Note: the PDK is modified. The flow below ran on ASAP7 with modified .lib files, in which the cells' delays, pin capacitances and power were randomly rescaled. The results are therefore not those of the original ASAP7. The other PDK files (.lef, .gds, wire RC) are unchanged.

<file path="src/rtl/serial_seq_ctrl.sv">
// Word-to-serial sequencer for a run-of-ones detector: flush bit, WIDTH data bits, hit collection.
// Optional build macro SERIAL_SEQ_MSB_FIRST_EN shifts the word MSB first (default LSB first).
module serial_seq_ctrl #(
  parameter int WIDTH   = 16,
  parameter int CNT_W   = 5,
  parameter int IDX_W   = 4,
  parameter int DET_LAT = 1
) (
  input  logic             clk,
  input  logic             rst,
  input  logic             start,
  input  logic [WIDTH-1:0] din,
  output logic             busy,
  output logic             done,
  output logic             det_stream,
  output logic             det_valid,
  input  logic             det_hit,
  output logic [CNT_W-1:0] hit_cnt,
  output logic [IDX_W-1:0] first_idx,
  output logic             first_valid
);
  typedef enum logic [2:0] {IDLE, LOAD, SHIFT, DRAIN, DONE} state_t;

  localparam int SW = $clog2(WIDTH + DET_LAT + 1);
  localparam logic [SW-1:0] S_LASTBIT = SW'(WIDTH - 1);
  localparam logic [SW-1:0] S_LAST    = SW'(WIDTH + DET_LAT - 1);
  localparam logic [SW-1:0] S_LAT     = SW'(DET_LAT);

  state_t           state, state_nxt;
  logic [SW-1:0]    s;
  logic [WIDTH-1:0] sreg, sreg_shifted;
  logic             sbit;
  logic             busy_d, done_d, det_valid_d, det_stream_d;
  logic             in_win;
  logic [SW-1:0]    rel;
  logic [IDX_W-1:0] idx;

`ifdef SERIAL_SEQ_MSB_FIRST_EN
  assign sbit         = sreg[WIDTH-1];
  assign sreg_shifted = sreg << 1;
  assign idx          = IDX_W'(S_LASTBIT - rel);
`else
  assign sbit         = sreg[0];
  assign sreg_shifted = sreg >> 1;
  assign idx          = IDX_W'(rel);
`endif

  // s is the sample index: 0 on the first SHIFT cycle, running through DRAIN
  assign rel    = s - S_LAT;
  assign in_win = (state == SHIFT || state == DRAIN) && (s >= S_LAT);

  always_ff @(posedge clk) begin
    if (rst) state <= IDLE;
    else     state <= state_nxt;
  end

  always_comb begin
    state_nxt = state;
    case (state)
      IDLE:    if (start) state_nxt = LOAD;
      LOAD:    state_nxt = SHIFT;
      SHIFT:   if (s == S_LASTBIT) state_nxt = (DET_LAT == 0) ? DONE : DRAIN;
      DRAIN:   if (s == S_LAST) state_nxt = DONE;
      DONE:    state_nxt = IDLE;
      default: state_nxt = IDLE;
    endcase
  end

  // outputs decoded from the next state so the registered copies line up with state
  always_comb begin
    busy_d       = (state_nxt != IDLE);
    done_d       = (state_nxt == DONE);
    det_valid_d  = (state_nxt == LOAD) || (state_nxt == SHIFT);
    det_stream_d = (state_nxt == SHIFT) && sbit;
  end

  always_ff @(posedge clk) begin
    if (rst) begin
      busy        <= 1'b0;
      done        <= 1'b0;
      det_valid   <= 1'b0;
      det_stream  <= 1'b0;
      sreg        <= '0;
      s           <= '0;
      hit_cnt     <= '0;
      first_idx   <= '0;
      first_valid <= 1'b0;
    end else begin
      busy       <= busy_d;
      done       <= done_d;
      det_valid  <= det_valid_d;
      det_stream <= det_stream_d;

      if (state == IDLE && start) sreg <= din;
      else if (state_nxt == SHIFT) sreg <= sreg_shifted;

      if (state == LOAD) s <= '0;
      else if (state == SHIFT || state == DRAIN) s <= s + 1'b1;

      if (state == IDLE && start) begin
        hit_cnt     <= '0;
        first_idx   <= '0;
        first_valid <= 1'b0;
      end else if (in_win && det_hit) begin
        if (hit_cnt != '1) hit_cnt <= hit_cnt + 1'b1;
        if (!first_valid) begin
          first_idx   <= idx;
          first_valid <= 1'b1;
        end
      end
    end
  end
endmodule
</file>
<file path="config.mk">
export PLATFORM = asap7
export DESIGN_NAME = serial_seq_ctrl
export DESIGN_NICKNAME = d
export VERILOG_FILES = /design/src/rtl/serial_seq_ctrl.sv
export SDC_FILE = /design/constraint.sdc
export NUM_CORES = 1
export LEC_CHECK = 0
export BC_NLDM_LIB_FILES = /design/modified/asap7sc7p5t_AO_RVT_FF_nldm_211120.lib /design/modified/asap7sc7p5t_INVBUF_RVT_FF_nldm_220122.lib /design/modified/asap7sc7p5t_OA_RVT_FF_nldm_211120.lib /design/modified/asap7sc7p5t_SIMPLE_RVT_FF_nldm_211120.lib /design/modified/asap7sc7p5t_SEQ_RVT_FF_nldm_220123.lib
export BUFFER_PORTS_ARGS = -buffer_cell BUFx3_ASAP7_75t_R
export CAP_MARGIN = 10
export CORE_MARGIN = 1.5
export CORE_UTILIZATION = 50
export CORNER = BC
export CTS_BUF_LIST = BUFx4_ASAP7_75t_R
export CTS_CLUSTER_DIAMETER = 20
export DETAILED_ROUTE_END_ITERATION = 6
export PLACE_DENSITY = 0.7
export SLEW_MARGIN = 20
export SYNTH_ARGS = -nofsm -noshare
export SYNTH_HDL_FRONTEND = slang
export SYNTH_SLANG_ARGS = --single-unit
</file>
<file path="constraint.sdc">
# times in ps, capacitances in fF
create_clock -name clk -period 334 [get_ports clk]
set_clock_uncertainty 15 [all_clocks]
set_input_delay 66.8 -clock clk [delete_from_list [all_inputs] [get_ports clk]]
set_output_delay 66.8 -clock clk [all_outputs]
set_load 0.5 [all_outputs]
</file>
<file path="asap7_excerpts/config.mk">
# From asap7/config.mk (excerpt)
# A value set with ?= is a default, which the design's own settings replace.
export DONT_USE_CELLS          = *x1p*_ASAP7* *xp*_ASAP7*
export DONT_USE_CELLS          += SDF* ICG*
export PLACE_DENSITY ?= 0.60
export MIN_ROUTING_LAYER       ?= M2
export MIN_CLK_ROUTING_LAYER   ?= M4
export MAX_ROUTING_LAYER       ?= M7
</file>
<file path="asap7_excerpts/tech.lef">
# From asap7/lef/asap7_tech_1x_201209.lef (excerpt)
LAYER M2
  TYPE ROUTING ;
  DIRECTION HORIZONTAL ;
  WIDTH 0.018 ;
  PITCH 0.045 0.036 ;
END M2
LAYER M3
  TYPE ROUTING ;
  DIRECTION VERTICAL ;
  PITCH 0.036 ;
  WIDTH 0.018 ;
END M3
LAYER M4
  TYPE ROUTING ;
  DIRECTION HORIZONTAL ;
  PITCH 0.048 ;
  WIDTH 0.024 ;
END M4
LAYER M5
  TYPE ROUTING ;
  DIRECTION VERTICAL ;
  PITCH 0.048 ;
  WIDTH 0.024 ;
END M5
LAYER M6
  TYPE ROUTING ;
  DIRECTION HORIZONTAL ;
  PITCH 0.064 ;
  WIDTH 0.032 ;
END M6
LAYER M7
  TYPE ROUTING ;
  DIRECTION VERTICAL ;
  PITCH 0.064 ;
  WIDTH 0.032 ;
  TYPE ROUTING ;
  DIRECTION VERTICAL ;
END M7
# From asap7/lef/asap7sc7p5t_28_R_1x_220121a.lef (excerpt)
SITE asap7sc7p5t
  CLASS CORE ;
  SIZE 0.054 BY 0.270 ;
END asap7sc7p5t
</file>
<file path="asap7_excerpts/setRC.tcl">
# From asap7/setRC.tcl (excerpt)
# kohm/um and fF/um, for estimates until the routed wires are extracted.
set_layer_rc -layer M2 -resistance 4.62311E-02 -capacitance 1.84542E-01
set_layer_rc -layer M3 -resistance 3.63251E-02 -capacitance 1.53955E-01
set_layer_rc -layer M4 -resistance 2.03083E-02 -capacitance 1.89434E-01
set_layer_rc -layer M5 -resistance 1.93005E-02 -capacitance 1.71593E-01
set_layer_rc -layer M6 -resistance 1.18619E-02 -capacitance 1.76146E-01
set_layer_rc -layer M7 -resistance 1.25311E-02 -capacitance 1.47030E-01
set_wire_rc -signal -resistance 3.23151E-02 -capacitance 1.73323E-01
set_wire_rc -clock -resistance 5.13971E-02 -capacitance 1.44549E-01
</file>
<file path="asap7_excerpts/modified/cells.lib">
/* modified .lib: these are not the original PDK's values */
/* Excerpt of the modified library that the flow read. Cells: for some kinds of gate, the type with
   the most instances after synthesis of the first run. Some cells of the worst setup path after
   layout of the first run are included. Delay tables are given for some arcs of that path, cut to
   the rows and columns near its slews and loads. Of an arc's conditions, only those that set its
   delay on the path are kept. The other tables are samples, cut to their first index points. Units
   and nominal conditions, the same in each file, are given once. Everything else is left out. */
/* /design/modified/asap7sc7p5t_AO_RVT_FF_nldm_211120.lib (modified) */
library (asap7sc7p5t_AO_RVT_FF_nldm_211120) {
  delay_model : table_lookup;
  capacitive_load_unit (1,ff);
  leakage_power_unit : "1pW";
  time_unit : "1ps";
  voltage_unit : "1V";
  nom_voltage : 0.77;
  lu_table_template (delay_template_7x7_x1) {
    variable_1 : input_net_transition;
    variable_2 : total_output_net_capacitance;
  }
  power_lut_template (power_template_7x7_x1) {
    variable_1 : input_transition_time;
    variable_2 : total_output_net_capacitance;
  }
  cell (AO221x1_ASAP7_75t_R) {
    area : 0.1458;
    pin (Y) {
      direction : output;
      function : "(A1 * A2) + (B1 * B2) + (C)";
      max_capacitance : 46.08;
      timing () {
        related_pin : "A2";
        timing_sense : positive_unate;
        timing_type : combinational;
        when : "(A1 * !B1 * !B2 * !C)";
        cell_rise (delay_template_7x7_x1) {
          index_1 ("20, 40, 80, 160");
          index_2 ("0.72, 1.44, 2.88");
          values ( \
            "21.7273, 24.1795, 28.369", \
            "24.905, 27.4, 31.645", \
            "29.7705, 32.3226, 36.6601", \
            "36.6453, 39.3391, 43.7758" \
          );
        }
      }
    }
    pin (A1) {
      direction : input;
      capacitance : 0.477202;
    }
    pin (A2) {
      direction : input;
      capacitance : 0.446093;
    }
    pin (B1) {
      direction : input;
      capacitance : 0.519096;
    }
    pin (B2) {
      direction : input;
      capacitance : 0.489203;
    }
    pin (C) {
      direction : input;
      capacitance : 0.486315;
    }
  }
  cell (AO32x1_ASAP7_75t_R) {
    area : 0.11664;
    leakage_power () {
      value : 67.2709;
    }
    pin (Y) {
      direction : output;
      function : "(A1 * A2 * A3) + (B1 * B2)";
      max_capacitance : 46.08;
      internal_power () {
        related_pin : "B2";
        when : "(!A1 * !A2 * !A3 * B1)";
        rise_power (power_template_7x7_x1) {
          index_1 ("5, 10");
          index_2 ("0.72, 1.44");
          values ( \
            "0.141838, 0.146998", \
            "0.137802, 0.142601" \
          );
        }
      }
    }
    pin (A1) {
      direction : input;
      capacitance : 0.505899;
    }
    pin (A2) {
      direction : input;
      capacitance : 0.427461;
    }
    pin (A3) {
      direction : input;
      capacitance : 0.470878;
    }
    pin (B1) {
      direction : input;
      capacitance : 0.442177;
    }
    pin (B2) {
      direction : input;
      capacitance : 0.403211;
    }
  }
  cell (AOI21x1_ASAP7_75t_R) {
    area : 0.11664;
    pin (Y) {
      direction : output;
      function : "(!A1 * !B) + (!A2 * !B)";
      max_capacitance : 23.04;
      timing () {
        related_pin : "A1";
        timing_sense : negative_unate;
        timing_type : combinational;
        cell_fall (delay_template_7x7_x1) {
          index_1 ("10, 20");
          index_2 ("0.36, 0.72, 1.44");
          values ( \
            "6.50277, 7.38262, 8.87871", \
            "8.10484, 9.21157, 11.2101" \
          );
        }
      }
    }
    pin (A1) {
      direction : input;
      capacitance : 1.12821;
    }
    pin (A2) {
      direction : input;
      capacitance : 0.991691;
    }
    pin (B) {
      direction : input;
      capacitance : 1.12987;
    }
  }
}
/* /design/modified/asap7sc7p5t_INVBUF_RVT_FF_nldm_220122.lib (modified) */
library (asap7sc7p5t_INVBUF_RVT_FF_nldm_211120) {
  lu_table_template (delay_template_7x7_x1) {
    variable_1 : input_net_transition;
    variable_2 : total_output_net_capacitance;
  }
  cell (BUFx2_ASAP7_75t_R) {
    area : 0.0729;
    leakage_power () {
      value : 62.6246;
    }
    pin (Y) {
      direction : output;
      function : "A";
      max_capacitance : 92.16;
      timing () {
        related_pin : "A";
        timing_sense : positive_unate;
        timing_type : combinational;
        cell_rise (delay_template_7x7_x1) {
          index_1 ("5, 10, 20");
          index_2 ("1.44, 2.88");
          values ( \
            "10.2664, 12.1166", \
            "11.5, 13.3455", \
            "13.6862, 15.5202" \
          );
        }
      }
    }
    pin (A) {
      direction : input;
      capacitance : 0.41547;
    }
  }
  cell (INVx1_ASAP7_75t_R) {
    area : 0.04374;
    leakage_power () {
      value : 34.8993;
    }
    pin (Y) {
      direction : output;
      function : "!A";
      max_capacitance : 46.08;
      timing () {
        related_pin : "A";
        timing_sense : negative_unate;
        timing_type : combinational;
        cell_rise (delay_template_7x7_x1) {
          index_1 ("5, 10");
          index_2 ("0.72, 1.44");
          values ( \
            "3.50068, 4.83177", \
            "4.49689, 5.96524" \
          );
        }
      }
    }
    pin (A) {
      direction : input;
      capacitance : 0.608507;
    }
  }
}
/* /design/modified/asap7sc7p5t_OA_RVT_FF_nldm_211120.lib (modified) */
library (asap7sc7p5t_OA_RVT_FF_nldm_211120) {
  lu_table_template (delay_template_7x7_x1) {
    variable_1 : input_net_transition;
    variable_2 : total_output_net_capacitance;
  }
  cell (OA21x2_ASAP7_75t_R) {
    area : 0.10206;
    leakage_power () {
      value : 99.4501;
    }
    pin (Y) {
      direction : output;
      function : "(A1 * B) + (A2 * B)";
      max_capacitance : 92.16;
    }
    pin (A1) {
      direction : input;
      capacitance : 0.537971;
    }
    pin (A2) {
      direction : input;
      capacitance : 0.564186;
    }
    pin (B) {
      direction : input;
      capacitance : 0.553599;
    }
  }
  cell (OAI21x1_ASAP7_75t_R) {
    area : 0.11664;
    pin (Y) {
      direction : output;
      function : "(!A1 * !A2) + (!B)";
      max_capacitance : 46.08;
      timing () {
        related_pin : "A1";
        timing_sense : negative_unate;
        timing_type : combinational;
        cell_rise (delay_template_7x7_x1) {
          index_1 ("20, 40, 80");
          index_2 ("11.52, 23.04, 46.08");
          values ( \
            "25.5259, 44.114, 81.4477", \
            "29.7253, 48.2202, 85.5904", \
            "37.7442, 56.573, 93.511" \
          );
        }
      }
    }
    pin (A1) {
      direction : input;
      capacitance : 1.07811;
    }
    pin (A2) {
      direction : input;
      capacitance : 0.93866;
    }
    pin (B) {
      direction : input;
      capacitance : 1.19963;
    }
  }
}
/* /design/modified/asap7sc7p5t_SIMPLE_RVT_FF_nldm_211120.lib (modified) */
library (asap7sc7p5t_SIMPLE_RVT_FF_nldm_250407) {
  lu_table_template (delay_template_7x7) {
    variable_1 : input_net_transition;
    variable_2 : total_output_net_capacitance;
  }
  power_lut_template (power_template_7x7) {
    variable_1 : input_transition_time;
    variable_2 : total_output_net_capacitance;
  }
  cell (AND3x1_ASAP7_75t_R) {
    area : 0.08748;
    cell_leakage_power : 38.6894;
    leakage_power () {
      value : 38.6894;
    }
    pin (Y) {
      direction : output;
      function : "(A * B * C)";
      max_capacitance : 46.08;
      timing () {
        related_pin : "A";
        timing_sense : positive_unate;
        timing_type : combinational;
        cell_rise (delay_template_7x7) {
          index_1 ("5, 10");
          index_2 ("0.72, 1.44");
          values ( \
            "18.5999, 21.6229", \
            "20.0827, 23.0889" \
          );
        }
      }
    }
    pin (A) {
      direction : input;
      capacitance : 0.699055;
    }
    pin (B) {
      direction : input;
      capacitance : 0.655318;
    }
    pin (C) {
      direction : input;
      capacitance : 0.690596;
    }
  }
  cell (NAND2x1_ASAP7_75t_R) {
    area : 0.08748;
    cell_leakage_power : 64.9903;
    leakage_power () {
      value : 64.9903;
    }
    pin (Y) {
      direction : output;
      function : "(!A) + (!B)";
      max_capacitance : 46.08;
      timing () {
        related_pin : "A";
        timing_sense : negative_unate;
        timing_type : combinational;
        cell_rise (delay_template_7x7) {
          index_1 ("5, 10, 20");
          index_2 ("0.72, 1.44, 2.88");
          values ( \
            "6.2815, 7.90333, 11.0559", \
            "7.60912, 9.24064, 12.4147", \
            "9.95838, 11.8996, 15.1988" \
          );
        }
      }
      internal_power () {
        related_pin : "B";
        rise_power (power_template_7x7) {
          index_1 ("5, 10, 20");
          index_2 ("0.72, 1.44");
          values ( \
            "0.429927, 0.470049", \
            "0.392119, 0.426929", \
            "0.378752, 0.399577" \
          );
        }
      }
    }
    pin (A) {
      direction : input;
      capacitance : 0.809235;
    }
    pin (B) {
      direction : input;
      capacitance : 0.810412;
    }
  }
  cell (NOR2x1_ASAP7_75t_R) {
    area : 0.08748;
    cell_leakage_power : 55.0475;
    leakage_power () {
      value : 55.0475;
    }
    pin (Y) {
      direction : output;
      function : "(!A * !B)";
      max_capacitance : 46.08;
      timing () {
        related_pin : "A";
        timing_sense : negative_unate;
        timing_type : combinational;
        cell_rise (delay_template_7x7) {
          index_1 ("5, 10");
          index_2 ("0.72, 1.44");
          values ( \
            "6.0407, 7.72253", \
            "7.12574, 8.86125" \
          );
        }
      }
    }
    pin (A) {
      direction : input;
      capacitance : 0.882446;
    }
    pin (B) {
      direction : input;
      capacitance : 0.894394;
    }
  }
  cell (OR3x1_ASAP7_75t_R) {
    area : 0.08748;
    cell_leakage_power : 74.2628;
    leakage_power () {
      value : 74.2628;
    }
    pin (Y) {
      direction : output;
      function : "(A) + (B) + (C)";
      max_capacitance : 46.08;
    }
    pin (A) {
      direction : input;
      capacitance : 0.464123;
    }
    pin (B) {
      direction : input;
      capacitance : 0.435363;
    }
    pin (C) {
      direction : input;
      capacitance : 0.45885;
    }
  }
  cell (OR5x1_ASAP7_75t_R) {
    area : 0.11664;
    pin (Y) {
      direction : output;
      function : "(A) + (B) + (C) + (D) + (E)";
      max_capacitance : 46.08;
      timing () {
        related_pin : "E";
        timing_sense : positive_unate;
        timing_type : combinational;
        cell_fall (delay_template_7x7) {
          index_1 ("5, 10");
          index_2 ("1.44, 2.88, 5.76, 11.52");
          values ( \
            "37.8049, 43.4202, 52.6861, 68.744", \
            "38.7071, 44.3342, 53.5932, 69.6517" \
          );
        }
      }
    }
    pin (A) {
      direction : input;
      capacitance : 0.402811;
    }
    pin (B) {
      direction : input;
      capacitance : 0.370959;
    }
    pin (C) {
      direction : input;
      capacitance : 0.369537;
    }
    pin (D) {
      direction : input;
      capacitance : 0.369825;
    }
    pin (E) {
      direction : input;
      capacitance : 0.398771;
    }
  }
  cell (XNOR2x2_ASAP7_75t_R) {
    area : 0.16038;
    cell_leakage_power : 111.143;
    leakage_power () {
      value : 111.143;
    }
    pin (Y) {
      direction : output;
      function : "(A * B) + (!A * !B)";
      max_capacitance : 92.16;
      timing () {
        related_pin : "A";
        timing_sense : non_unate;
        timing_type : combinational;
        cell_rise (delay_template_7x7) {
          index_1 ("5, 10");
          index_2 ("1.44, 2.88");
          values ( \
            "14.7221, 16.3319", \
            "15.5424, 17.1561" \
          );
        }
      }
    }
    pin (A) {
      direction : input;
      capacitance : 0.85497;
    }
    pin (B) {
      direction : input;
      capacitance : 0.801329;
    }
  }
}
/* /design/modified/asap7sc7p5t_SEQ_RVT_FF_nldm_220123.lib (modified) */
library (asap7sc7p5t_SEQ_RVT_FF_nldm_220123) {
  lu_table_template (delay_template_7x7) {
    variable_1 : input_net_transition;
    variable_2 : total_output_net_capacitance;
  }
  power_lut_template (passive_power_template_7x1) {
    variable_1 : input_transition_time;
  }
  cell (DFFHQNx1_ASAP7_75t_R) {
    area : 0.2916;
    leakage_power () {
      value : 143.163;
    }
    pin (QN) {
      direction : output;
      function : "IQN";
      max_capacitance : 46.08;
      timing () {
        related_pin : "CLK";
        timing_sense : non_unate;
        timing_type : rising_edge;
        cell_fall (delay_template_7x7) {
          index_1 ("5, 10, 20");
          index_2 ("2.88, 5.76, 11.52");
          values ( \
            "38.6559, 46.8957, 60.6389", \
            "40.0784, 48.3172, 62.0467", \
            "42.5986, 50.8401, 64.5978" \
          );
        }
      }
    }
    pin (CLK) {
      direction : input;
      capacitance : 0.448929;
      internal_power () {
        when : "(!D * !QN)";
        fall_power (passive_power_template_7x1) {
          index_1 ("5, 10");
          values ( \
            "1.2336, 1.22364" \
          );
        }
      }
    }
    pin (D) {
      direction : input;
      capacitance : 0.534361;
    }
    ff (IQN,IQNN) {
      clocked_on : "CLK";
      next_state : "!D";
    }
  }
}
</file>
The following results are with the modified .lib, not the original.
The excerpt's cells in the synthesized netlist of the first run
{ "synth_cell_usage": {"columns": ["cell", "n", "total_area_um2"], "rows": [
  ["NAND2x1", 44, 3.849],
  ["DFFHQNx1", 37, 10.789],
  ["INVx1", 21, 0.919],
  ["AO32x1", 14, 1.633],
  ["BUFx2", 10, 0.729],
  ["AND3x1", 8, 0.700],
  ["OR3x1", 7, 0.612],
  ["AOI21x1", 5, 0.583],
  ["OA21x2", 5, 0.510],
  ["NOR2x1", 5, 0.437],
  ["XNOR2x2", 3, 0.481],
  ["OR5x1", 2, 0.233],
  ["AO221x1", 1, 0.146],
  ["OAI21x1", 1, 0.117],
  ["types not in the excerpt (15)", 36, 3.966],
  ["all cells", 199, 25.705]
]} }

Cell delays on the worst setup path of the routed design of the first run
Extracted parasitics: loads include the wires, and delays are computed at the effective capacitance, not at the whole load.
{ "layout_launch": {"path_kind": "register to register", "launch_clk_at_ps": 30.9} }
{ "layout_path_arcs": {"columns": ["cell", "arc", "edges", "wire_delay_in_ps", "input_slew_ps", "load_cap_fF", "arc_delay_ps", "t_out_ps"], "rows": [
  ["DFFHQNx1", "CLK to QN", "rise to fall", 0.0, 12.1, 6.26, 49.4, 80.3],
  ["OR2x2", "A to Y", "fall to fall", 0.5, 39.7, 1.12, 24.9, 105.7],
  ["OR5x1", "E to Y", "fall to fall", 0.1, 8.6, 4.28, 48.2, 154.1],
  ["OAI21x1", "A1 to Y", "fall to rise", 0.6, 34.2, 14.71, 32.1, 186.8],
  ["AO221x1", "A2 to Y", "rise to rise", 1.6, 62.0, 1.41, 29.9, 218.3],
  ["AOI21x1", "A1 to Y", "rise to fall", 0.2, 13.7, 0.65, 7.9, 226.4]
]} }
{ "layout_path_end": {"arrival_ps": 226.4, "required_ps": 348.5, "slack_ps": 122.1} }

The following results are with the modified .lib, not the original.
==> reports/results.tsv, run 1 <==
stage	metric	value	unit
die	Die H	10.2	um
synth	register bit count reported by yosys	37	
power_and_ir_drop	Clock power frac	0.216	
routing	Iter 0 DRT Violations	82	
flow_run	max cap viols	0	
placed_design	dpl cell area	28.2	um^2
power_and_ir_drop	Net Sw Frac	0.167	
die	num rows	26	
power_and_ir_drop	Switching Power	0.0850	mW
routing	Post-DRT Antenna Nets	0	
timing	fin crit period	212	ps
worst_setup_path	R2R depth	5	
routing	Wirelength per Cell	1.59	um
cts	Clock Path Buffers	2	
die	DIE AREA	103	um^2
grt	vias in the first global route	1671	
routing	M2 Wirelength	160	um
worst_setup_path	worst setup path class	flop to flop	
cts	clock sink total	37	
final_layout	commonest non-fill, non-tap cell in the layout	NAND2x1	
final_layout	fin area	28.9	um^2
timing	Max Clk Rate	4.72	GHz
power_and_ir_drop	Seq pwr share	0.636	
placed_design	Placer Congestion	0.517	
grt	first-pass GRT wire length	723	um
power_and_ir_drop	Worst VDD drop	3300	uV
routing	WL M4	41	um
placed_design	dpl hpwl	324	um
synth	Yosys warning total	1	
worst_setup_path	Top delay family on crit path	simple AND/OR/NAND/NOR gates	
worst_setup_path	CP startpoint	s[0]$_SDFFE_PP0P_	
worst_hold_path	hold path depth	1	
routing	vias per std cell	6.24	
final_layout	Nets	239	
synth	Yosys top cell by area	DFFHQNx1	
die	I/O Pins	34	
routing	Post-route DRC	0	
synth	Synth Cell Area	25.7	um^2
timing	RSZ-0062 raised after global routing	no	
synth	Synth cell types	29	
cts	clock latency at the later pin of the worst-skew pair	31	ps
grt	GRT Util Overall	0.0544	
synth	Seq/Total Area, Yosys	0.420	
routing	M3 WL	210	um
cts	CTS hold repair buffers	0	
power_and_ir_drop	Power Total	0.509	mW
cts	CTS tree	built	
cts	H-tree depth	2	
final_layout	fill count	262	
cts	Root Driver	BUFx4	
worst_setup_path	Buf/Inv on CP	0	
power_and_ir_drop	cell internal pwr	0.424	mW
final_layout	Final Core Density	0.577	
die	chip width	10.2	um
timing	setup TNS	0	ps
final_layout	Multi-input gate area	12.1	um^2
power_and_ir_drop	Leak	15.5	nW
timing	Max Slew Vio Count	0	
timing	Final setup viols	0	
routing	Post-Route WL	432	um
routing	vias	1692	
die	CORE AREA	50.0	um^2
cts	CTS resizes	0	
worst_setup_path	CP Capture Type	flop	
worst_setup_path	crit path cell chain	OR2x2 -> OR5x1 -> OAI21x1 -> AO221x1 -> AOI21x1	
synth	leading post-synthesis cells by cell area	DFFHQNx1, NAND2x1, AO32x1	
placed_design	PortBufs	33	
cts	# Post-CTS Setup Buffers	0	
grt	GRT overflow	0	
timing	Tcrit/Tclk final	0.634	
worst_setup_path	reg2reg start	s[0]$_SDFFE_PP0P_	
final_layout	Register Area	10.8	um^2
cts	clk slew on worst S/H paths	12	ps
status	status	finished clean	
power_and_ir_drop	PD cells	17600	nW/um^2
worst_setup_path	Critical Path RT	348	ps
timing	Max-slew headroom	0.721	
worst_setup_path	startpoint types	flop	
worst_setup_path	Max FO, Critical Path	16	
worst_setup_path	CP max stage delay	49	ps
synth	Synth top area share	0.420	
worst_hold_path	WHS Endpoint	first_valid$_SDFFE_PP0P_	
worst_setup_path	R2R setup slack	122	ps
die	Initial Util	0.514	
synth	Syn Area/Cell	0.129	um^2
worst_setup_path	Slowest-stage cell, CP	DFFHQNx1	
synth	Cells after Synth	199	
grt	largest net degree at the start of global routing	24	
final_layout	antenna cells	0	
worst_setup_path	Critical Path AT	226	ps
routing	DRT Pass-1 Iters	4	
cts	CTS Buf Count	5	
timing	Min Hold Slack	18.7	ps
final_layout	share of layout cells above drive strength 1	0.306	
final_layout	most frequent cells in the layout	NAND2x1, DFFHQNx1, BUFx3	
timing	Slew @ Worst Pin	89.3	ps
final_layout	P&R area growth vs syn	12.4	%
worst_setup_path	worst flop-to-flop path endpoint	sreg[0]$_SDFFE_PP0P_	
worst_hold_path	Hold Crit Start	first_valid$_SDFFE_PP0P_	
timing	Final Hold Violating Endpoints	0	
synth	Syn Nets	219	
power_and_ir_drop	combinational power share	0.148	
worst_hold_path	HP Class	flop to flop	
power groups by stage:
stage,logic [mW],registers (mW),clock network (mW)
after floorplan,0.0698,0.329,0
after global placement,0.0740,0.332,0
after detailed placement,0.0753,0.332,0
after CTS,0.0755,0.324,0.111
after global routing,0.0788,0.324,0.116
final,0.0755,0.324,0.110
layout make-up:
cell class                      instances  area share
Sequential cell                        37       0.374
Inverter                               21      0.0318
Timing Repair Buffer                   33      0.0999
Multi-Input combinational cell        121       0.419
Tap cell                               52      0.0525
Clock buffer                            6      0.0212
Clock inverter                          1     0.00202
synth_stat cells:
cell type,count
XOR2x2,2
BUFx2,10
XNOR2x2,3
AOI211x1,1
BUFx6f,5
AOI21x1,5
OR2x2,4
OR4x1,2
AND5x1,1
NOR2x1,5
OA211x2,4
AO32x1,14
OR5x1,2
INVx1,21
DFFHQNx1,37
OAI21x1,1
AO221x1,1
NAND2x1,44
OA21x2,5
BUFx3,5
OR3x1,7
OR4x2,1
AO21x1,1
AND3x2,1
AND3x1,8
AND4x1,2
OR2x4,1
AND2x2,5
OR3x2,1
layer usage:
layer	part of all wire	up-vias	global-route usage
M7	0	-	0
M3	0.49	105	0.106
M4	0.095	26	0.0280
M6	0	0	0
M1	-	697	-
M2	0.37	864	0.113
M5	0.044	0	0.0195
worst max path at each step:
| stage | to | slack [ps] | cells past startpoint |
|---|---|---|---|
| after detailed placement | hit_cnt[1]$_SDFFE_PP0P_ | 107 | 4 |
| after floorplan | first_idx[2]$_SDFFE_PP0P_ | 136 | 6 |
| after global placement | hit_cnt[1]$_SDFFE_PP0P_ | 111 | 4 |
| after CTS | sreg[0]$_SDFFE_PP0P_ | 123 | 5 |
| after global routing | sreg[0]$_SDFFE_PP0P_ | 116 | 5 |
| final | sreg[0]$_SDFFE_PP0P_ | 122 | 5 |
kinds of logic after synthesis:
logic type      count (synthesis)  share of synthesized area
simple gates                   84                      0.295
buf+inv                        41                      0.109
flops                          37                      0.420
compound gates                 32                      0.145
xor+xnor                        5                     0.0312
stage by stage:
| step | setup slack (ps) | instances |
|---|---|---|
| floorplan | 136 | 199 |
| global placement | 111 | 264 |
| detailed placement | 107 | 264 |
| CTS | 123 | 271 |
| global route | 116 | 271 |
| finish | 122 | 271 |
flip-flops by register name, summed over array words and instances (netlist names):
register and flops:
sreg 16, det_valid 1, det_stream 1, hit_cnt 5, busy 1, first_idx 4, s 5, state 3
first_valid 1
Note: power is estimated with default switching activity, not from simulation.
==> inputs of run 2 (changes only) <==
ABC_AREA = 1   (was not set)
PLACE_DENSITY = 0.69   (was 0.7)
clock period = 200 ps   (was 334 ps; I/O delays follow)
The following results are with the modified .lib, not the original.
==> run 2 against run 1 <==
Critical path depth increased by 3. Non-clock buffer count up 3. Maximum frequency is 28% higher. Area after synthesis increased by 14%. Flip-flop and latch count unchanged. Combinational power grew 120%. Setup slack got worse by 87 ps. First-iteration DRC count fell by 50%. Routed wire length down 0.93%. Utilization rose by 3.4 points. Sequential share of layout area shrank 5.5 points.
==> reports/results.tsv, run 2 <==
stage	metric	value	unit	change
synth	Yosys warning total	1		unchanged
cts	clock latency at the later pin of the worst-skew pair	31	ps	about the same
power_and_ir_drop	Leak	17.6	nW	+13%
timing	Final WS setup	34.6	ps	-87.5 ps
synth	most frequent cell after synthesis	INVx1		
die	Initial Util	0.530		+0.0158
grt	first-pass GRT wire length	751	um	+3.9%
worst_hold_path	hold path depth	3		+2
synth	register bit count reported by yosys	37		unchanged
worst_setup_path	worst flop-to-flop path endpoint	sreg[6]$_SDFFE_PP0P_		
routing	Wirelength per Cell	1.30	um	-18%
synth	synth cell count leaders	INVx1, DFFHQNx1, NAND2x1, OAI21x1, OAI22x1		
flow_run	max cap viols	0		unchanged
timing	Final setup viols	0		unchanged
synth	Synth Cell Area	29.4	um^2	+14%
worst_setup_path	startpoint types	flop		
grt	vias in the first global route	1781		+6.6%
cts	Root Driver	BUFx4		
routing	Post-route DRC	0		unchanged
final_layout	Multi-input gate area	14.9	um^2	+23%
die	chip width	10.7	um	+4.9%
final_layout	Largest Register	sreg		
cts	CTS tree	built		
final_layout	antenna cells	0		unchanged
grt	GRT Util Overall	0.0508		-0.00361
routing	Post-Route WL	428	um	-0.93%
final_layout	Nets	293		+23%
die	num rows	27		+3.8%
timing	fin crit period	165	ps	-46.5 ps
die	CORE AREA	55.5	um^2	+11%
timing	Max Slew Vio Count	0		unchanged
power_and_ir_drop	Worst VDD drop	6070	uV	+84%
synth	dominant synthesized flop cell	DFFHQNx1		
cts	clk slew on worst S/H paths	13	ps	about the same
die	I/O Pins	34		unchanged
worst_setup_path	CP Capture Type	flop		
final_layout	share of layout cells above drive strength 1	0.255		-0.0505
placed_design	PortBufs	33		unchanged
grt	largest net degree at the start of global routing	17		-29%
synth	Async SR Flop Fraction	0		unchanged
cts	CTS resizes	0		unchanged
worst_setup_path	worst setup path class	flop to flop		
routing	Post-DRT Antenna Nets	0		unchanged
worst_hold_path	WHS Endpoint	state[1]$_SDFF_PP0_		
routing	vias	1781		+5.3%
synth	Syn Nets	257		+17%
synth	Synth top area share	0.367		-0.0527
timing	Final Hold Violating Endpoints	0		unchanged
placed_design	dpl hpwl	337	um	+4.0%
cts	clock sink total	37		unchanged
final_layout	biggest regs	sreg: 16 flops, hit_cnt: 5 flops, s: 5 flops		
placed_design	dpl ws	31.2	ps	-75.9 ps
worst_hold_path	HP Class	input pin to flop		
timing	Tcrit/Tclk final	0.827		+0.192
timing	Max-slew headroom	0.789		+0.0685
final_layout	commonest non-fill, non-tap cell in the layout	INVx1		
final_layout	Largest register FFs	16		unchanged
worst_setup_path	R2R setup slack	35	ps	-87 ps
timing	Max Clk Rate	6.05	GHz	+28%
worst_setup_path	R2R depth	8		+3
cts	H-tree depth	2		unchanged
cts	Clock Path Buffers	2		unchanged
synth	Syn Area/Cell	0.124	um^2	-4.0%
status	status	finished clean		
grt	GRT overflow	0		unchanged
routing	Iter 0 DRT Violations	41		-50%
final_layout	Register Area	10.8	um^2	unchanged
final_layout	most frequent cells in the layout	INVx1, DFFHQNx1, NAND2x1		
worst_setup_path	reg2reg start	state[2]$_SDFF_PP0_		
synth	Yosys top cell by area	DFFHQNx1		
worst_hold_path	Hold Crit Start	rst		
timing	Slew @ Worst Pin	67.4	ps	-21.9 ps
worst_setup_path	Critical Path AT	173	ps	-54 ps
timing	setup TNS	0	ps	unchanged
cts	CTS Buf Count	5		unchanged
power_and_ir_drop	PD cells	26000	nW/um^2	+48%
synth	Cells after Synth	237		+19%
timing	RSZ-0062 raised after global routing	no		
placed_design	Placer Congestion	0.508		-1.6%
synth	Seq/Total Area, Yosys	0.367		-0.0527
die	DIE AREA	114	um^2	+10%
routing	vias per std cell	5.43		-13%
synth	Synth cell types	27		-6.9%
worst_setup_path	Max FO, Critical Path	16		unchanged
die	Die H	10.7	um	+4.9%
routing	DRT Pass-1 Iters	2		-2
final_layout	fill count	324		+24%
synth	leading post-synthesis cells by cell area	DFFHQNx1, OAI21x1, NAND2x1		
worst_setup_path	Critical Path RT	208	ps	-141 ps
final_layout	P&R area growth vs syn	15.4	%	
==> run 2: cell types whose count changed in the layout (fill, tap and decap cells not counted), sizes merged, moves of 7 or more <==
cell,previous run,this run
AND3,9,1
AO32,14,0
INV,22,64
NOR2,5,13
OAI21,1,33
OAI22,0,13
OR3,8,1
==> run 2: repair_timing <==
action	CTS	global route
hold buffers	1	0
setup buffers	0	0
endpoints found under the hold margin	1	0
==> run 2: layer usage <==
metal / GRT usage / vias to the layer above / wire length [um]
M6: 0 / 0 / 0
M5: 0.0219 / 0 / 20
M7: 0 / - / 0
M4: 0.0211 / 26 / 29
M2: 0.111 / 898 / 178
M1: - / 799 / -
M3: 0.0952 / 58 / 199
==> run 2: area by class of cell <==
| cell class | count | share of cell area |
|---|---|---|
| clock buffer | 5 | 0.0150 |
| clock inverter | 3 | 0.00602 |
| inverter | 61 | 0.0817 |
| multi-input combinational | 132 | 0.439 |
| sequential | 37 | 0.318 |
| tap | 54 | 0.0464 |
| timing repair buffer | 36 | 0.0942 |
==> run 2: critical path: stages, from the launching register on <==
cell and delay, ps:
DFFHQNx1 44, NAND2x1 13, INVx1 7, NAND3x1 17, INVx2 19, BUFx6f 19
OAI21x1 6, INVx1 5, OAI22x1 5
==> run 2: cell families after synthesis <==
family	count (synthesis)	share of synthesized area
xor gates and xnor gates	4	0.0218
DFF	37	0.367
buffers and inverters	68	0.127
and+or+nand+nor	65	0.225
AOI/OAI and AO/OA	63	0.259
==> run 2: through the flow <==
| step | instance area, um^2 | instances | total power, mW | hold WS (ps) | util |
|---|---|---|---|---|---|
| after CTS | 33.9 | 328 | 0.887 | 4.22 | 0.611 |
| after global placement | 33.1 | 319 | 0.711 | 16.4 | 0.597 |
| after global routing | 33.9 | 328 | 0.902 | 4.09 | 0.611 |
| after floorplan | 29.4 | 237 | 0.696 | 15.7 | - |
| final | 33.9 | 328 | 0.882 | 4.91 | 0.611 |
| after detailed placement | 33.1 | 319 | 0.711 | 16.4 | 0.597 |
==> run 2: worst max path at each step <==
stage,slack (ps),startpoint,endpoint
after floorplan,44,s[0]$_SDFFE_PP0P_,sreg[10]$_SDFFE_PP0P_
after global placement,32,state[2]$_SDFF_PP0_,sreg[5]$_SDFFE_PP0P_
after detailed placement,31,state[2]$_SDFF_PP0_,sreg[6]$_SDFFE_PP0P_
after CTS,37,s[0]$_SDFFE_PP0P_,sreg[3]$_SDFFE_PP0P_
after global routing,28,state[0]$_SDFF_PP0_,sreg[4]$_SDFFE_PP0P_
final,35,state[2]$_SDFF_PP0_,sreg[6]$_SDFFE_PP0P_
==> run 2: report_power, final <==
group	switching, mW	internal, mW
sequential	0.0137	0.517
clock	0.0885	0.0982
combinational	0.0804	0.0839
total	0.183	0.699
==> inputs of run 3 (changes only) <==
PLACE_DENSITY = 0.72   (was 0.69)
clock period = 140 ps   (was 200 ps; I/O delays follow)
The following results are with the modified .lib, not the original.
==> run 3 against run 2 <==
The run now ends with setup timing unresolved. Highest routed layer unchanged. Maximum frequency is 15% higher. Count of clock-buffer cells in the layout stayed put. Design area is 23% higher. Clock power is 50% higher. Utilization is 14 points higher. Combinational power is 130% higher.
==> reports/results.tsv, run 3 (synthesized netlist as in run 2, its figures left out) <==
stage	metric	value	unit	change
status	status	finished with violations		
status	failing checks	setup timing		
worst_setup_path	CP most frequent cell	OAI21x1		
cts	clock sink total	37		unchanged
final_layout	Final Core Density	0.750		+0.139
timing	Final WS setup	-4.24	ps	-38.9 ps
grt	GRT Util Overall	0.0554		+0.00457
power_and_ir_drop	cell internal pwr	1.12	mW	+60%
worst_hold_path	hold path depth	4		+1
timing	Tcrit/Tclk final	1.03		+0.203
power_and_ir_drop	Seq pwr share	0.538		-0.064
worst_setup_path	R2R setup slack	-4	ps	-39 ps
routing	WL M4	29	um	unchanged
die	num rows	27		unchanged
die	CORE AREA	55.5	um^2	unchanged
placed_design	Placer Congestion	0.495		-2.6%
grt	largest net degree at the start of global routing	18		+1
final_layout	fin area	41.6	um^2	+23%
timing	fin crit period	144	ps	-21.1 ps
routing	M2 Wirelength	207	um	+16%
worst_setup_path	reg2reg start	state[2]$_SDFF_PP0_		
timing	Slew @ Worst Pin	29.1	ps	-38.3 ps
worst_setup_path	Slowest-stage cell, CP	DFFHQNx1		
timing	Final Hold Violating Endpoints	0		unchanged
worst_setup_path	worst setup path class	flop to flop		
final_layout	share of layout cells above drive strength 1	0.450		+0.194
routing	vias	2187		+23%
routing	Wirelength per Cell	1.26	um	-3.3%
placed_design	dpl hpwl	375	um	+11%
timing	RSZ-0062 raised after global routing	yes		
routing	vias per std cell	5.45		+0.44%
cts	Root Driver	BUFx4		
cts	Clock Path Buffers	2		unchanged
cts	H-tree depth	2		unchanged
worst_setup_path	CP Capture Type	flop		
power_and_ir_drop	combinational power share	0.262		+0.076
cts	CTS tree	built		
final_layout	Largest register FFs	16		unchanged
cts	CTS Buf Count	5		unchanged
worst_setup_path	CP max stage delay	41	ps	-3 ps
worst_setup_path	startpoint types	flop		
routing	M3 WL	243	um	+22%
routing	Post-Route WL	506	um	+18%
worst_setup_path	worst flop-to-flop path endpoint	sreg[13]$_SDFFE_PP0P_		
placed_design	dpl ws	-7.78	ps	-39.0 ps
cts	clock latency at the later pin of the worst-skew pair	32	ps	about the same
die	I/O Pins	34		unchanged
final_layout	P&R area growth vs syn	41.6	%	
final_layout	most frequent cells in the layout	BUFx3, INVx1, DFFHQNx1		
die	chip width	10.7	um	unchanged
timing	Max-slew headroom	0.909		+0.120
worst_hold_path	WHS Endpoint	state[1]$_SDFF_PP0_		
worst_setup_path	R2R depth	11		+3
grt	GRT overflow	0		unchanged
power_and_ir_drop	PD cells	33800	nW/um^2	+30%
placed_design	dpl cell area	37.6	um^2	+14%
final_layout	Largest Register	sreg		
final_layout	antenna cells	0		unchanged
worst_setup_path	Max FO, Critical Path	5		-11
die	DIE AREA	114	um^2	unchanged
timing	Max Clk Rate	6.93	GHz	+15%
grt	first-pass GRT wire length	824	um	+9.7%
placed_design	PortBufs	33		unchanged
worst_hold_path	HP Class	input pin to flop		
flow_run	max cap viols	0		unchanged
worst_setup_path	Critical Path RT	150	ps	-58 ps
die	Die H	10.7	um	unchanged
routing	Post-DRT Antenna Nets	0		unchanged
power_and_ir_drop	Leak	24.2	nW	+38%
worst_setup_path	Buf/Inv on CP	4		unchanged
timing	Max Slew Vio Count	0		unchanged
routing	Iter 0 DRT Violations	31		-24%
timing	Final setup viols	18		+18
final_layout	non-filler instance count after layout	401		+22%
routing	DRT Pass-1 Iters	2		unchanged
worst_setup_path	crit path cell chain	BUFx3 -> NAND2x2 -> NOR2x2 -> OAI21x1 -> OAI21x1 -> OAI21x1 -> BUFx6f -> NAND2x2 -> INVx2 -> OAI21x1 -> INVx1		
final_layout	Nets	366		+25%
worst_setup_path	Top delay family on crit path	flip-flops		
placed_design	dpl cells	363		+14%
power_and_ir_drop	Switching Power	0.289	mW	+58%
worst_setup_path	Critical Path AT	154	ps	-19 ps
power_and_ir_drop	Worst VDD drop	8520	uV	+40%
routing	Post-route DRC	0		unchanged
final_layout	biggest regs	sreg: 16 flops, hit_cnt: 5 flops, s: 5 flops		
timing	Min Hold Slack	1.60	ps	-3.32 ps
power_and_ir_drop	Net Sw Frac	0.206		-0.00116
die	Initial Util	0.530		unchanged
final_layout	commonest non-fill, non-tap cell in the layout	BUFx3		
cts	clk slew on worst S/H paths	14	ps	about the same
power_and_ir_drop	Clock power frac	0.200		-0.012
worst_hold_path	Hold Crit Start	rst		
grt	vias in the first global route	2049		+15%
==> run 3: tightest hold or removal path: cells and delay by family <==
family / cells / cell delay, ps
compound gates: 1 / 4
buf+inv: 3 / 26
==> run 3: what timing repair did <==
action	4_1_cts	5_1_grt
setup buffers	7	6
hold buffers	16	0
endpoints found under the hold margin	15	0
setup endpoints to repair	18	28
pin swaps	3	12
resized for setup	4	16
gates cloned	0	1
==> run 3: worst max-delay path by stage <==
| stage | start | endpoint | depth (start not counted) |
|---|---|---|---|
| after floorplan | s[2]$_SDFFE_PP0P_ | sreg[10]$_SDFFE_PP0P_ | 9 |
| after global placement | state[2]$_SDFF_PP0_ | sreg[6]$_SDFFE_PP0P_ | 7 |
| after detailed placement | state[2]$_SDFF_PP0_ | sreg[7]$_SDFFE_PP0P_ | 7 |
| after CTS | state[2]$_SDFF_PP0_ | done | 3 |
| after global routing | state[2]$_SDFF_PP0_ | sreg[13]$_SDFFE_PP0P_ | 11 |
| final | state[2]$_SDFF_PP0_ | sreg[13]$_SDFFE_PP0P_ | 11 |
==> run 3: per-stage QoR <==
| step | TNS (ps) | power [mW] |
|---|---|---|
| 6_report | -23.4 | 1.41 |
| 5_1_grt | -138 | 1.43 |
| 3_5_place_dp | -124 | 1.10 |
| 2_1_floorplan | -144 | 1.00 |
| 4_1_cts | -2.94 | 1.39 |
| 3_3_place_gp | -87.6 | 1.10 |
==> run 3: area by class of cell <==
cell class | count | area, um^2
Clock buffer | 5 | 0.510
Clock inverter | 3 | 0.248
Fill cell | 310 | 13.9
Inverter | 61 | 2.89
Multi-Input combinational cell | 132 | 15.3
Sequential cell | 37 | 10.8
Tap cell | 54 | 1.57
Timing Repair Buffer | 109 | 10.3
==> run 3: per-layer routing <==
layer,GRT usage,part of all wire,vias to the layer above
M1,-,-,944
M2,0.118,0.41,1151
M3,0.109,0.48,66
M4,0.0190,0.057,26
M5,0.0241,0.053,0
M6,0,0,0
M7,0,0,-
==> run 3: power by group through the flow <==
stage               combinational, mW  clock [mW]  sequential, mW
floorplan                       0.226           0           0.777
global placement                0.321           0           0.777
detailed placement              0.322           0           0.777
CTS                             0.354       0.283           0.756
global route                    0.382       0.295           0.756
finish                          0.369       0.281           0.755
